[src/rtl/load_seq_pkg.sv]
// load_seq_pkg: shared state encoding, slot count and counter widths for load_sequencer
package load_seq_pkg;
  localparam int SLOTS = 8;
  localparam int SLOT_W = 3;
  localparam int PHASE_W = 3;
  typedef enum logic [1:0] {IDLE, LOAD, RUN, DONE} state_t;
endpackage

[src/rtl/load_sequencer_if.sv]
// load_sequencer_if: source handshake and datapath load bus; frame_parity exists only with LOAD_SEQ_PARITY_EN
interface load_sequencer_if #(parameter int DATA_W = 4);
  import load_seq_pkg::*;
  logic enable;
  logic in_valid;
  logic in_ready;
  logic [DATA_W-1:0] data_in;
  logic [DATA_W-1:0] arch_data;
  logic [SLOT_W-1:0] arch_slot;
  logic arch_load;
  logic [PHASE_W-1:0] arch_phase;
  logic busy;
  logic frame_done;
`ifdef LOAD_SEQ_PARITY_EN
  logic frame_parity;
  modport master(output enable, data_in, in_valid,
                 input in_ready, arch_data, arch_slot, arch_load, arch_phase, busy, frame_done, frame_parity);
  modport slave(input enable, data_in, in_valid,
                output in_ready, arch_data, arch_slot, arch_load, arch_phase, busy, frame_done, frame_parity);
`else
  modport master(output enable, data_in, in_valid,
                 input in_ready, arch_data, arch_slot, arch_load, arch_phase, busy, frame_done);
  modport slave(input enable, data_in, in_valid,
                output in_ready, arch_data, arch_slot, arch_load, arch_phase, busy, frame_done);
`endif
endinterface

[src/rtl/mod8_counter.sv]
// mod8_counter: 3-bit counter with clear, increment-enable and wrap to 0 after a programmable limit
module mod8_counter
  import load_seq_pkg::*;
(
  input  logic              clk,
  input  logic              rst_n,
  input  logic              clr,
  input  logic              inc,
  input  logic [SLOT_W-1:0] limit,
  output logic [SLOT_W-1:0] count,
  output logic              wrap
);
  logic [SLOT_W-1:0] count_q, count_d;
  always_comb begin
    wrap = inc && count_q == limit;
    count_d = (clr || wrap) ? '0 : inc ? count_q + 1'b1 : count_q;
  end
  always_ff @(posedge clk or negedge rst_n)
    if (!rst_n) count_q <= '0;
    else count_q <= count_d;
  assign count = count_q;
endmodule

[src/rtl/load_sequencer.sv]
// load_sequencer: loads 8 nibbles per frame into slots 0..7, runs RUN_LEN phases, pulses frame_done; LOAD_SEQ_PARITY_EN adds frame_parity
module load_sequencer
  import load_seq_pkg::*;
#(
  parameter int DATA_W = 4,
  parameter int RUN_LEN = 8
) (
  input logic clk,
  input logic rst_n,
  load_sequencer_if.slave bus
);
  localparam logic [PHASE_W-1:0] PH_LAST = PHASE_W'(RUN_LEN - 1);
  localparam logic [SLOT_W-1:0] SLOT_LAST = SLOT_W'(SLOTS - 1);
  state_t state_q, state_d;
  logic [SLOT_W-1:0] slot, phase;
  logic slot_wrap, phase_wrap, in_ready, accept, in_run;
  logic [DATA_W-1:0] arch_data_q, arch_data_d;
  logic [SLOT_W-1:0] arch_slot_q, arch_slot_d;
  logic arch_load_q, arch_load_d;
  always_comb begin
    in_run = state_q == RUN;
    in_ready = state_q == LOAD && bus.enable;
    accept = in_ready && bus.in_valid;
    state_d = state_q == IDLE ? (bus.enable ? LOAD : IDLE)
            : state_q == LOAD ? (slot_wrap ? RUN : LOAD)
            : state_q == RUN  ? (phase_wrap ? DONE : RUN)
            : (bus.enable ? LOAD : IDLE);
    arch_load_d = accept;
    arch_data_d = accept ? bus.data_in : arch_data_q;
    arch_slot_d = accept ? slot : arch_slot_q;
  end
  mod8_counter u_slot (
    .clk(clk), .rst_n(rst_n), .clr(1'b0), .inc(accept),
    .limit(SLOT_LAST), .count(slot), .wrap(slot_wrap)
  );
  // phase is held at 0 outside RUN so arch_phase needs no extra gating
  mod8_counter u_phase (
    .clk(clk), .rst_n(rst_n), .clr(!in_run), .inc(in_run),
    .limit(PH_LAST), .count(phase), .wrap(phase_wrap)
  );
  always_ff @(posedge clk or negedge rst_n)
    if (!rst_n) begin
      state_q <= IDLE;
      arch_load_q <= 1'b0;
      arch_data_q <= '0;
      arch_slot_q <= '0;
    end else begin
      state_q <= state_d;
      arch_load_q <= arch_load_d;
      arch_data_q <= arch_data_d;
      arch_slot_q <= arch_slot_d;
    end
`ifdef LOAD_SEQ_PARITY_EN
  logic parity_q, parity_d;
  // slot 0 restarts the accumulator, so the previous frame's value stays visible through DONE
  always_comb parity_d = accept ? (^bus.data_in) ^ (slot == '0 ? 1'b0 : parity_q) : parity_q;
  always_ff @(posedge clk or negedge rst_n)
    if (!rst_n) parity_q <= 1'b0;
    else parity_q <= parity_d;
  assign bus.frame_parity = parity_q;
`endif
  assign bus.in_ready = in_ready;
  assign bus.arch_load = arch_load_q;
  assign bus.arch_data = arch_data_q;
  assign bus.arch_slot = arch_slot_q;
  assign bus.arch_phase = phase;
  assign bus.busy = state_q != IDLE;
  assign bus.frame_done = state_q == DONE;
endmodule

[src/flat_wrapper.sv]
// flat-port wrapper written by rule: the top's interface ports become plain ports
module load_sequencer_flat import load_seq_pkg::*;
#(
  parameter int DATA_W = 4,
  parameter int RUN_LEN = 8
)
  (clk, rst_n, bus_enable, bus_data_in, bus_in_valid, bus_in_ready, bus_arch_data, bus_arch_slot, bus_arch_load, bus_arch_phase, bus_busy, bus_frame_done);
  load_sequencer_if #(.DATA_W(DATA_W)) bus_i ();
  input logic clk;
  input logic rst_n;
  input wire logic [$bits(bus_i.enable)-1:0] bus_enable;
  input wire logic [$bits(bus_i.data_in)-1:0] bus_data_in;
  input wire logic [$bits(bus_i.in_valid)-1:0] bus_in_valid;
  output wire logic [$bits(bus_i.in_ready)-1:0] bus_in_ready;
  output wire logic [$bits(bus_i.arch_data)-1:0] bus_arch_data;
  output wire logic [$bits(bus_i.arch_slot)-1:0] bus_arch_slot;
  output wire logic [$bits(bus_i.arch_load)-1:0] bus_arch_load;
  output wire logic [$bits(bus_i.arch_phase)-1:0] bus_arch_phase;
  output wire logic [$bits(bus_i.busy)-1:0] bus_busy;
  output wire logic [$bits(bus_i.frame_done)-1:0] bus_frame_done;
  assign bus_i.enable = bus_enable;
  assign bus_i.data_in = bus_data_in;
  assign bus_i.in_valid = bus_in_valid;
  assign bus_in_ready = bus_i.in_ready;
  assign bus_arch_data = bus_i.arch_data;
  assign bus_arch_slot = bus_i.arch_slot;
  assign bus_arch_load = bus_i.arch_load;
  assign bus_arch_phase = bus_i.arch_phase;
  assign bus_busy = bus_i.busy;
  assign bus_frame_done = bus_i.frame_done;
  load_sequencer #(.DATA_W(DATA_W), .RUN_LEN(RUN_LEN)) u_core (.clk(clk), .rst_n(rst_n), .bus(bus_i));
endmodule
[config.mk]
export PLATFORM = ihp-sg13g2
export DESIGN_NAME = load_sequencer_flat
export DESIGN_NICKNAME = d
export VERILOG_FILES = /design/src/rtl/load_seq_pkg.sv /design/src/rtl/load_sequencer_if.sv /design/src/rtl/mod8_counter.sv /design/src/rtl/load_sequencer.sv /design/src/flat_wrapper.sv
export SDC_FILE = /design/constraint.sdc
export NUM_CORES = 1
export LEC_CHECK = 0
export BUFFER_PORTS_ARGS = -buffer_cell sg13g2_buf_1
export CORE_AREA = 24 24 87 90
export CTS_BUF_LIST = sg13g2_buf_16
export DETAILED_ROUTE_END_ITERATION = 8
export DIE_AREA = 0 0 111 114
export GPL_ROUTABILITY_DRIVEN = 0
export PLACE_DENSITY = 0.65
export SETUP_SLACK_MARGIN = 0.15
export SKIP_CTS_REPAIR_TIMING = 1
export SLEW_MARGIN = 20
export SYNTH_ARGS = -nofsm -noshare
export SYNTH_HDL_FRONTEND = slang
export SYNTH_SLANG_ARGS = --single-unit
[constraint.sdc]
create_clock -name clk -period 2.8 [get_ports clk]
set_clock_uncertainty 0.2 [all_clocks]
set_input_delay 0.28 -clock clk [delete_from_list [all_inputs] [get_ports clk]]
set_output_delay 0.28 -clock clk [all_outputs]
set_load 0.01 [all_outputs]
==> summary.txt, run 1 <==
Status
  • Status: completed

Timing
  • Worst-Margin Slew: 0.4226 ns
  • Max-fanout violation count: 0
  • Final hold violations: 0
  • Crit path time final: 1.303 ns
  • Slew HR: 83.14%
  • Max-slew violation count: 0
  • Setup TNS: 0 ns
  • Final period util: 46.53%
  • RSZ-0062 raised after global routing: no
  • Fmax: 767.6 MHz
  • Final setup fails: 0

Critical path
  • CP Cell Sequence: nor2b_2, nand3_1, inv_8, mux2_1
  • Slowest stage cell, crit path: nand3_1
  • Setup Crit Path Kind: reg -> reg
  • CP arrival: 1.11 ns
  • CP max FO: 6
  • Delay-heaviest family, CP: simple AND/OR/NAND/NOR gates
  • Crit path required time: 2.61 ns
  • Max incr delay on CP: 0.39 ns
  • Type of origin of the critical path: flop
  • Crit end category: flop
  • Worst path buffer plus inverter count: 1

Yosys
  • FF+latch count, synth: 16
  • Syn_nets: 60
  • XOR/XNOR Fraction of Synth Area: 6.015%
  • Post-synthesis mux area share: 9.023%
  • Main combinational cell family by area after synthesis: simple AND/OR/NAND/NOR gates
  • Yosys warns: 1
  • Post-Synthesis Cells: 52
  • Compound-cell area share of the yosys netlist: 3.308%
  • Simple-gate portion of the synthesized area: 13.53%
  • Sequential area share after synthesis: 64.96%
  • Cell Area, Synth: 0.001207 mm2
  • Cell variety after synth: 18
  • Mean post-synth cell area: 23.20 um2

Global routing
  • Metal3 track demand over resource: 4.007%
  • Initial antenna violation count: 0
  • Overflow after GRT: 0
  • Largest net degree at the start of global routing: 7
  • First-pass GRT wire length: 3225 um
  • Gr usage total: 2.564%
  • Metal4 Use GR: 0%
  • Grt peak-use layer: Metal2
  • Metal2 Usage GRT: 6.595%
  • Vias in the first global route: 498

Pwr
  • LEAKAGE: 151.4 nW
  • Power Density: 579.9 mW/mm2
  • Worst IR Drop VDD: 2.018 mV

Routing
  • Starting DRT DRC Count: 17
  • Drc violations: 0
  • Metal3 WL: 980 um
  • Vias: 455
  • Drt pass-1 iters: 3
  • WL final: 2066 um
  • Routed wl Metal4: 0 um
  • Metal2 Wirelength: 1085 um
  • Via density: 5.759
  • Wire per inst: 26.15 um
  • Detail Route Antenna Nets: 0

Clock tree
  • Clk slew on worst S/H paths: 0.02 ns
  • CTS tree: built
  • Longest Clk Path Bufs: 2
  • Worst skew pair latency: 0.13 ns
  • Root Driver: buf_16
  • Clk sinks: 16
  • Cts bufs inserted: 5
  • H-Tree Depth: 2

Floorplanning
  • Core area: 0.003803 mm2
  • Starting Density: 31.73%
  • Rows: 16
  • Die Wd: 111 um
  • Die span in y: 114 um
  • Die ar.: 0.01265 mm2
  • N_taps: 0
  • Io pins: 22

Placed design
  • Post-DP HPWL: 1679 um
  • Port bufs: 21

Cells and area
  • Nets: 89
  • Final Util: 41.70%
  • Fraction of final layout cells sized beyond drive strength 1: 8.861%
  • Commonest non-fill, non-tap cell in the layout: buf_1
  • N_diodes: 0
  • Synthesis-to-layout area growth: 31.43%
  • Most frequent cells in the layout: buf_1, dfrbpq_1, mux2_1

Hold path
  • HP Class: reg -> reg

Flow run
  • Max_cap viols: 0
-- final timing paths --
| check | start | slack, ns | cells past startpoint | to |
|---|---|---|---|---|
| min in group asynchronous | rst_n | 0.23 | 1 | u_core.bus.arch_slot[2] |
| worst max-delay path | u_core.state_q[0] | 1.50 | 4 | u_core.bus.arch_data[2] |
| worst min-delay path | u_core.u_slot.count[2] | 0.09 | 1 | u_core.u_slot.count[2] |
| worst max register to register | u_core.state_q[0] | 1.50 | 4 | u_core.bus.arch_data[2] |
| worst min register to register | u_core.u_slot.count[2] | 0.09 | 1 | u_core.u_slot.count[2] |
| max in group asynchronous | rst_n | 1.75 | 3 | u_core.u_slot.count[0] |
-- logic make-up after synthesis --
logic type / after synthesis
AOI/OAI and AO/OA: 4
and+or+nand+nor: 18
xor gates and xnor gates: 5
buffers and inverters: 3
muxes: 6
DFF: 16
-- synthesized netlist by cell type (all sizes together) --
master  number  share of area (%)
xor2         2                2.4
mux2         6                9.0
or2          1               0.75
nor2         4                2.4
xnor2        3                3.6
inv          2                2.0
dfrbpq      16                 65
a21o         1                1.1
nand3        4                3.0
o21ai        3                2.3
nor2b        1                1.1
nand2        2                1.2
nand2b       1               0.75
and4         1                1.2
buf          1                1.2
and2         3                2.3
nand4        1               0.90
-- stage by stage --
stage	std cells	hold slack [ns]	total power [mW]	worst slack [ns]	cell area, um2
final	79	0.09332	0.9195	1.497	1586
after global routing	79	0.1130	0.9616	1.409	1586
after CTS	79	0.09766	0.9315	1.477	1586
after detailed placement	74	0.09221	0.5915	1.454	1359
after global placement	74	0.08943	0.5891	1.483	1359
after floorplan	52	0.06976	0.5330	1.789	1207
-- worst reg2reg max path, stage delays in order (launching register included) --
cell and delay (ns):
dfrbpq_1 0.20, nor2b_2 0.16, nand3_1 0.39, inv_8 0.08, mux2_1 0.17
-- power by group --
group / switching (mW) / total (mW) / internal [mW]
Clock: 0.0780 / 0.337 / 0.259
Sequential: 0.0319 / 0.449 / 0.418
Combinational: 0.0608 / 0.133 / 0.0721
-- sequential cells by signal (all words and copies together) (netlist names) --
name,cells
u_core.state_q,2
u_core.u_phase.count,3
u_core.bus.arch_slot,3
u_core.u_slot.count,3
u_core.bus.arch_load,1
u_core.bus.arch_data,4
-- layout make-up --
| cell class | count | area (um2) |
|---|---|---|
| fill | 225 | 2217 |
| sequential | 16 | 783.8 |
| multi-input combinational | 33 | 384.7 |
| clock buffer | 5 | 226.8 |
| timing repair buffer | 23 | 166.9 |
| inverter | 2 | 23.59 |
-- layer usage --
metal	up-vias	part of all wire, %
Metal1	246	-
Metal2	209	53
Metal3	0	47
Metal4	0	0
Metal5	-	0
Power figures use the tool's default switching activity.
==> inputs of run 2 (changes only) <==
ABC_AREA = 1   (was default)
PLACE_DENSITY = 0.67   (was 0.65)
clock period = 1.3 ns   (was 2.8 ns; I/O delays follow)
==> summary.txt, run 2 <==
Critical path
  • CP Cell Sequence: nand3_1, nor2b_2, buf_1, nand2_2, nand2_2, nand2_1
  • Slowest stage cell, crit path: dfrbpq_1
  • Max incr delay on CP: 0.20 ns
  • CP arrival: 0.87 ns
  • Setup Crit Path Kind: reg -> reg
  • Type of origin of the critical path: flop
  • Worst path buffer plus inverter count: 1
  • CP max FO: 5
  • Delay-heaviest family, CP: simple AND/OR/NAND/NOR gates
  • Critical Path Most Common Cell: nand2_2
  • R2R Setup Slk: 0.25 ns
  • Crit path required time: 1.12 ns
  • Crit end category: flop

Yosys
  • Count leader, synth: dfrbpq_1
  • Synth area leaders: dfrbpq_1, nand2_1, inv_1, o21ai_1, nand2_2
  • Prevailing post-synth register cell: dfrbpq_1
  • Post-synth top area share: 61.28%
  • Cell Area, Synth: 0.001279 mm2
  • Mean post-synth cell area: 17.29 um2
  • Sequential area share after synthesis: 61.28%
  • Syn_nets: 82
  • Post-Synthesis Cells: 74
  • Cell variety after synth: 14
  • Synth cell count leaders: dfrbpq_1, inv_1, nand2_1
  • FF+latch count, synth: 16
  • Yosys warns: 1
  • Largest area contributor in the netlist: dfrbpq_1

Cells and area
  • Final-layout fill cell count: 235
  • Most frequent cells in the layout: buf_1, dfrbpq_1, inv_1
  • Final cell count without fillers: 109
  • Commonest non-fill, non-tap cell in the layout: buf_1
  • Synthesis-to-layout area growth: 37.73%
  • Max reg flops: 4
  • Final design area excluding fillers: 0.001762 mm2
  • Final Util: 46.33%
  • Nets: 119
  • Fraction of final layout cells sized beyond drive strength 1: 13.76%
  • N_diodes: 0

Pwr
  • Part of the power in registers: 47.8%
  • Gate power share: 15.3%
  • Int Pwr: 1.571 mW
  • Net Sw Power: 0.3867 mW
  • Switching Share: 19.75%
  • Tot Pwr: 1.958 mW
  • Clock power share: 36.9%
  • Worst IR Drop VDD: 4.747 mV
  • LEAKAGE: 139.3 nW
  • Power Density: 1111 mW/mm2

Global routing
  • Initial antenna violation count: 0
  • Overflow after GRT: 0
  • First-pass GRT wire length: 3578 um
  • Largest net degree at the start of global routing: 9
  • Gr usage total: 2.843%
  • Vias in the first global route: 592

Routing
  • Drt pass-1 iters: 3
  • Vias: 548
  • Via density: 5.028
  • Detail Route Antenna Nets: 0
  • Wire per inst: 21.14 um
  • Starting DRT DRC Count: 48
  • WL final: 2304 um
  • Drc violations: 0

Placed design
  • Post-DP HPWL: 1853 um
  • Dpl ws: 0.1797 ns
  • Placed cell count: 97
  • Placed Instance Area: 0.001415 mm2
  • Port bufs: 21

Clock tree
  • Cts bufs inserted: 5
  • Clk sinks: 16
  • Clk slew on worst S/H paths: 0.02 ns
  • Longest Clk Path Bufs: 2
  • Worst skew pair latency: 0.13 ns
  • CTS tree: built
  • Root Driver: buf_16
  • H-Tree Depth: 2

Floorplanning
  • Die Wd: 111 um
  • Starting Density: 33.64%
  • Core area: 0.003803 mm2
  • Die ar.: 0.01265 mm2
  • Die span in y: 114 um
  • N_taps: 0
  • Rows: 16
  • Io pins: 22

Timing
  • Setup WS post-layout: 0.2464 ns
  • Fmax: 949.1 MHz
  • Setup TNS: 0 ns
  • Final setup fails: 0
  • Worst hold slack: 0.09041 ns
  • Final period util: 81.04%
  • Max-slew violation count: 0
  • Worst-Margin Slew: 0.2277 ns
  • RSZ-0062 raised after global routing: no
  • Max-fanout violation count: 0
  • Slew HR: 90.92%
  • Crit path time final: 1.054 ns
  • Final hold violations: 0

Status
  • Status: completed

Flow run
  • Max_cap viols: 0

Hold path
  • HP Class: in -> reg
[run 2: cell families (layout without fill, tap and decap cells)]
| logic type | count (synthesis) | after routing | synth area share, % |
|---|---|---|---|
| AND/OR/NAND/NOR | 28 | 28 | 18.16 |
| buffers and inverters | 17 | 52 | 10.50 |
| flip-flops | 16 | 16 | 61.28 |
| AO/OA/AOI/OAI | 11 | 11 | 7.801 |
| XOR/XNOR | 2 | 2 | 2.270 |
[run 2: area by class of cell]
class / count / area [um2] / area share (%)
timing repair buffer: 32 / 301.2 / 17.10
clock buffer: 5 / 226.8 / 12.87
multi-input combinational: 41 / 361.1 / 20.49
sequential: 16 / 785.6 / 44.59
inverter: 15 / 87.09 / 4.943
[run 2: worst min-delay path: stages]
cell     delay (ns)
buf_1          0.05
nor2b_2        0.11
nand2_2        0.05
nand2_1        0.04
[run 2: power by group through the flow]
stage | logic, mW | clock network (mW) | registers [mW]
6_report | 0.299 | 0.723 | 0.935
4_1_cts | 0.283 | 0.734 | 0.937
3_3_place_gp | 0.277 | 0 | 0.938
5_1_grt | 0.343 | 0.754 | 0.952
2_1_floorplan | 0.160 | 0 | 0.953
3_5_place_dp | 0.278 | 0 | 0.943
[run 2: final timing paths]
kind	startpoint	to	cells past startpoint
worst max-delay path	u_core.state_q[0]	u_core.u_slot.count[1]	6
worst min-delay path	bus_in_valid	u_core.state_q[1]	4
worst max register to register	u_core.state_q[0]	u_core.u_slot.count[1]	6
worst min register to register	u_core.bus.arch_data[1]	u_core.bus.arch_data[1]	2
max in group asynchronous	rst_n	u_core.state_q[1]	2
min in group asynchronous	rst_n	u_core.bus.arch_load	2
[run 2: per-layer routing]
metal	wire, um	global-route usage (%)	up-vias
Metal1	-	-	308
Metal2	1108	6.170	238
Metal3	1178	5.286	2
Metal4	17	0	0
Metal5	0	0	-
==> inputs of run 3 (changes only) <==
ABC_AREA = 0   (was 1)
PLACE_DENSITY = 0.65   (was 0.67)
clock period = 1.1 ns   (was 1.3 ns; I/O delays follow)
==> summary.txt, run 3 (synthesis results as in run 1) <==
Hold path
  • HP Class: in -> reg
  • Worst Hold Depth: 3

Clock tree
  • CTS tree: built
  • H-Tree Depth: 2
  • Longest Clk Path Bufs: 2
  • Worst skew pair latency: 0.13 ns
  • Root Driver: buf_16
  • Cts bufs inserted: 5
  • Clk sinks: 16
  • Clk slew on worst S/H paths: 0.02 ns

Critical path
  • CP max FO: 6
  • Crit end category: flop
  • Type of origin of the critical path: flop
  • Worst r2r path cells: 5
  • Crit path required time: 0.91 ns
  • CP arrival: 0.88 ns
  • R2R Setup Slk: 0.03 ns
  • Setup Crit Path Kind: reg -> reg

Global routing
  • Overflow after GRT: 0
  • First-pass GRT wire length: 3326 um
  • Initial antenna violation count: 0
  • Largest net degree at the start of global routing: 9
  • Gr usage total: 2.695%
  • Vias in the first global route: 494

Routing
  • Metal2 Wirelength: 1147 um
  • WL final: 2198 um
  • Detail Route Antenna Nets: 0
  • Metal3 WL: 1034 um
  • Drt pass-1 iters: 4
  • Starting DRT DRC Count: 30
  • Wire per inst: 24.42 um
  • Drc violations: 0
  • Vias: 473
  • Via density: 5.256
  • Routed wl Metal4: 15 um

Floorplanning
  • Die ar.: 0.01265 mm2
  • Core area: 0.003803 mm2
  • Io pins: 22
  • N_taps: 0
  • Die Wd: 111 um
  • Die span in y: 114 um
  • Starting Density: 31.73%
  • Rows: 16

Timing
  • Worst-Margin Slew: 0.1953 ns
  • Final setup fails: 0
  • Setup WS post-layout: 0.02977 ns
  • Final period util: 97.29%
  • Final hold violations: 0
  • Slew HR: 92.21%
  • Max-fanout violation count: 0
  • Max-slew violation count: 0
  • Fmax: 934.4 MHz
  • RSZ-0062 raised after global routing: yes
  • Crit path time final: 1.070 ns

Cells and area
  • FF+latch area: 785.6 um2
  • Max reg flops: 4
  • Final-layout fill cell count: 228
  • Synthesis-to-layout area growth: 44.06%
  • Most frequent cells in the layout: buf_1, dfrbpq_1, mux2_1
  • N_diodes: 0
  • Final design area excluding fillers: 0.001738 mm2
  • Commonest non-fill, non-tap cell in the layout: buf_1
  • Nets: 100
  • Fraction of final layout cells sized beyond drive strength 1: 12.22%
  • Multi-input logic area: 384.7 um2

Placed design
  • Placed Instance Area: 0.001399 mm2
  • Port bufs: 21
  • Dpl ws: 0.003333 ns
  • Post-DP HPWL: 1695 um

Pwr
  • LEAKAGE: 143.1 nW
  • Worst IR Drop VDD: 9.274 mV
  • Power Density: 1379 mW/mm2

Status
  • Status: completed

Flow run
  • Max_cap viols: 0
run 3: cell types whose count changed in the layout (fill, tap and decap cells not counted), moves of 5 or more:
| cell | delta |
|---|---|
| o21ai_1 | -5 |
| nand2_1 | -10 |
| inv_1 | -13 |
| nand2_2 | -5 |
| mux2_1 | +6 |
run 3: worst paths after layout:
kind                                   startpoint                 endpoint
setup reg to reg                u_core.state_q[0]  u_core.bus.arch_data[2]
hold / removal                       bus_in_valid   u_core.u_slot.count[2]
setup / recovery                u_core.state_q[0]  u_core.bus.arch_data[2]
min in group asynchronous                   rst_n   u_core.u_slot.count[1]
max in group asynchronous                   rst_n   u_core.u_slot.count[2]
hold reg to reg            u_core.u_slot.count[2]   u_core.u_slot.count[2]
run 3: per-layer routing:
metal / share of wire (%) / global-route usage (%)
Metal5: 0 / 0
Metal3: 47 / 4.234
Metal2: 52 / 6.903
Metal4: 0.68 / 0
run 3: worst max-delay path: stages, from the launching register on:
cell      delay [ns]
dfrbpq_2        0.18
nor2b_2         0.13
nand3_1         0.13
buf_8           0.13
inv_8           0.03
mux2_1          0.15
run 3: final cells by class:
type	instances	area share (%)
clock buffer	5	13.05
inverter	2	1.357
multi-input combinational	33	22.13
sequential	16	45.20
timing repair buffer	34	18.27
run 3: stage by stage:
step | TNS (ns) | util, % | hold WS (ns) | power (mW) | cells
after floorplan | 0 | - | 0.007008 | 1.356 | 52
after global placement | 0 | 36.78 | 0.09454 | 1.508 | 77
after CTS | 0 | 42.75 | -0.03973 | 2.379 | 82
after global routing | -0.1042 | 45.71 | 0.03361 | 2.504 | 90
after detailed placement | 0 | 36.78 | 0.09178 | 1.512 | 77
final | 0 | 45.71 | 0.02815 | 2.397 | 90
run 3: report_power, final:
part | switching [mW] | internal (mW)
sequential | 0.0786 | 1.07
combinational | 0.175 | 0.221
clock | 0.196 | 0.659
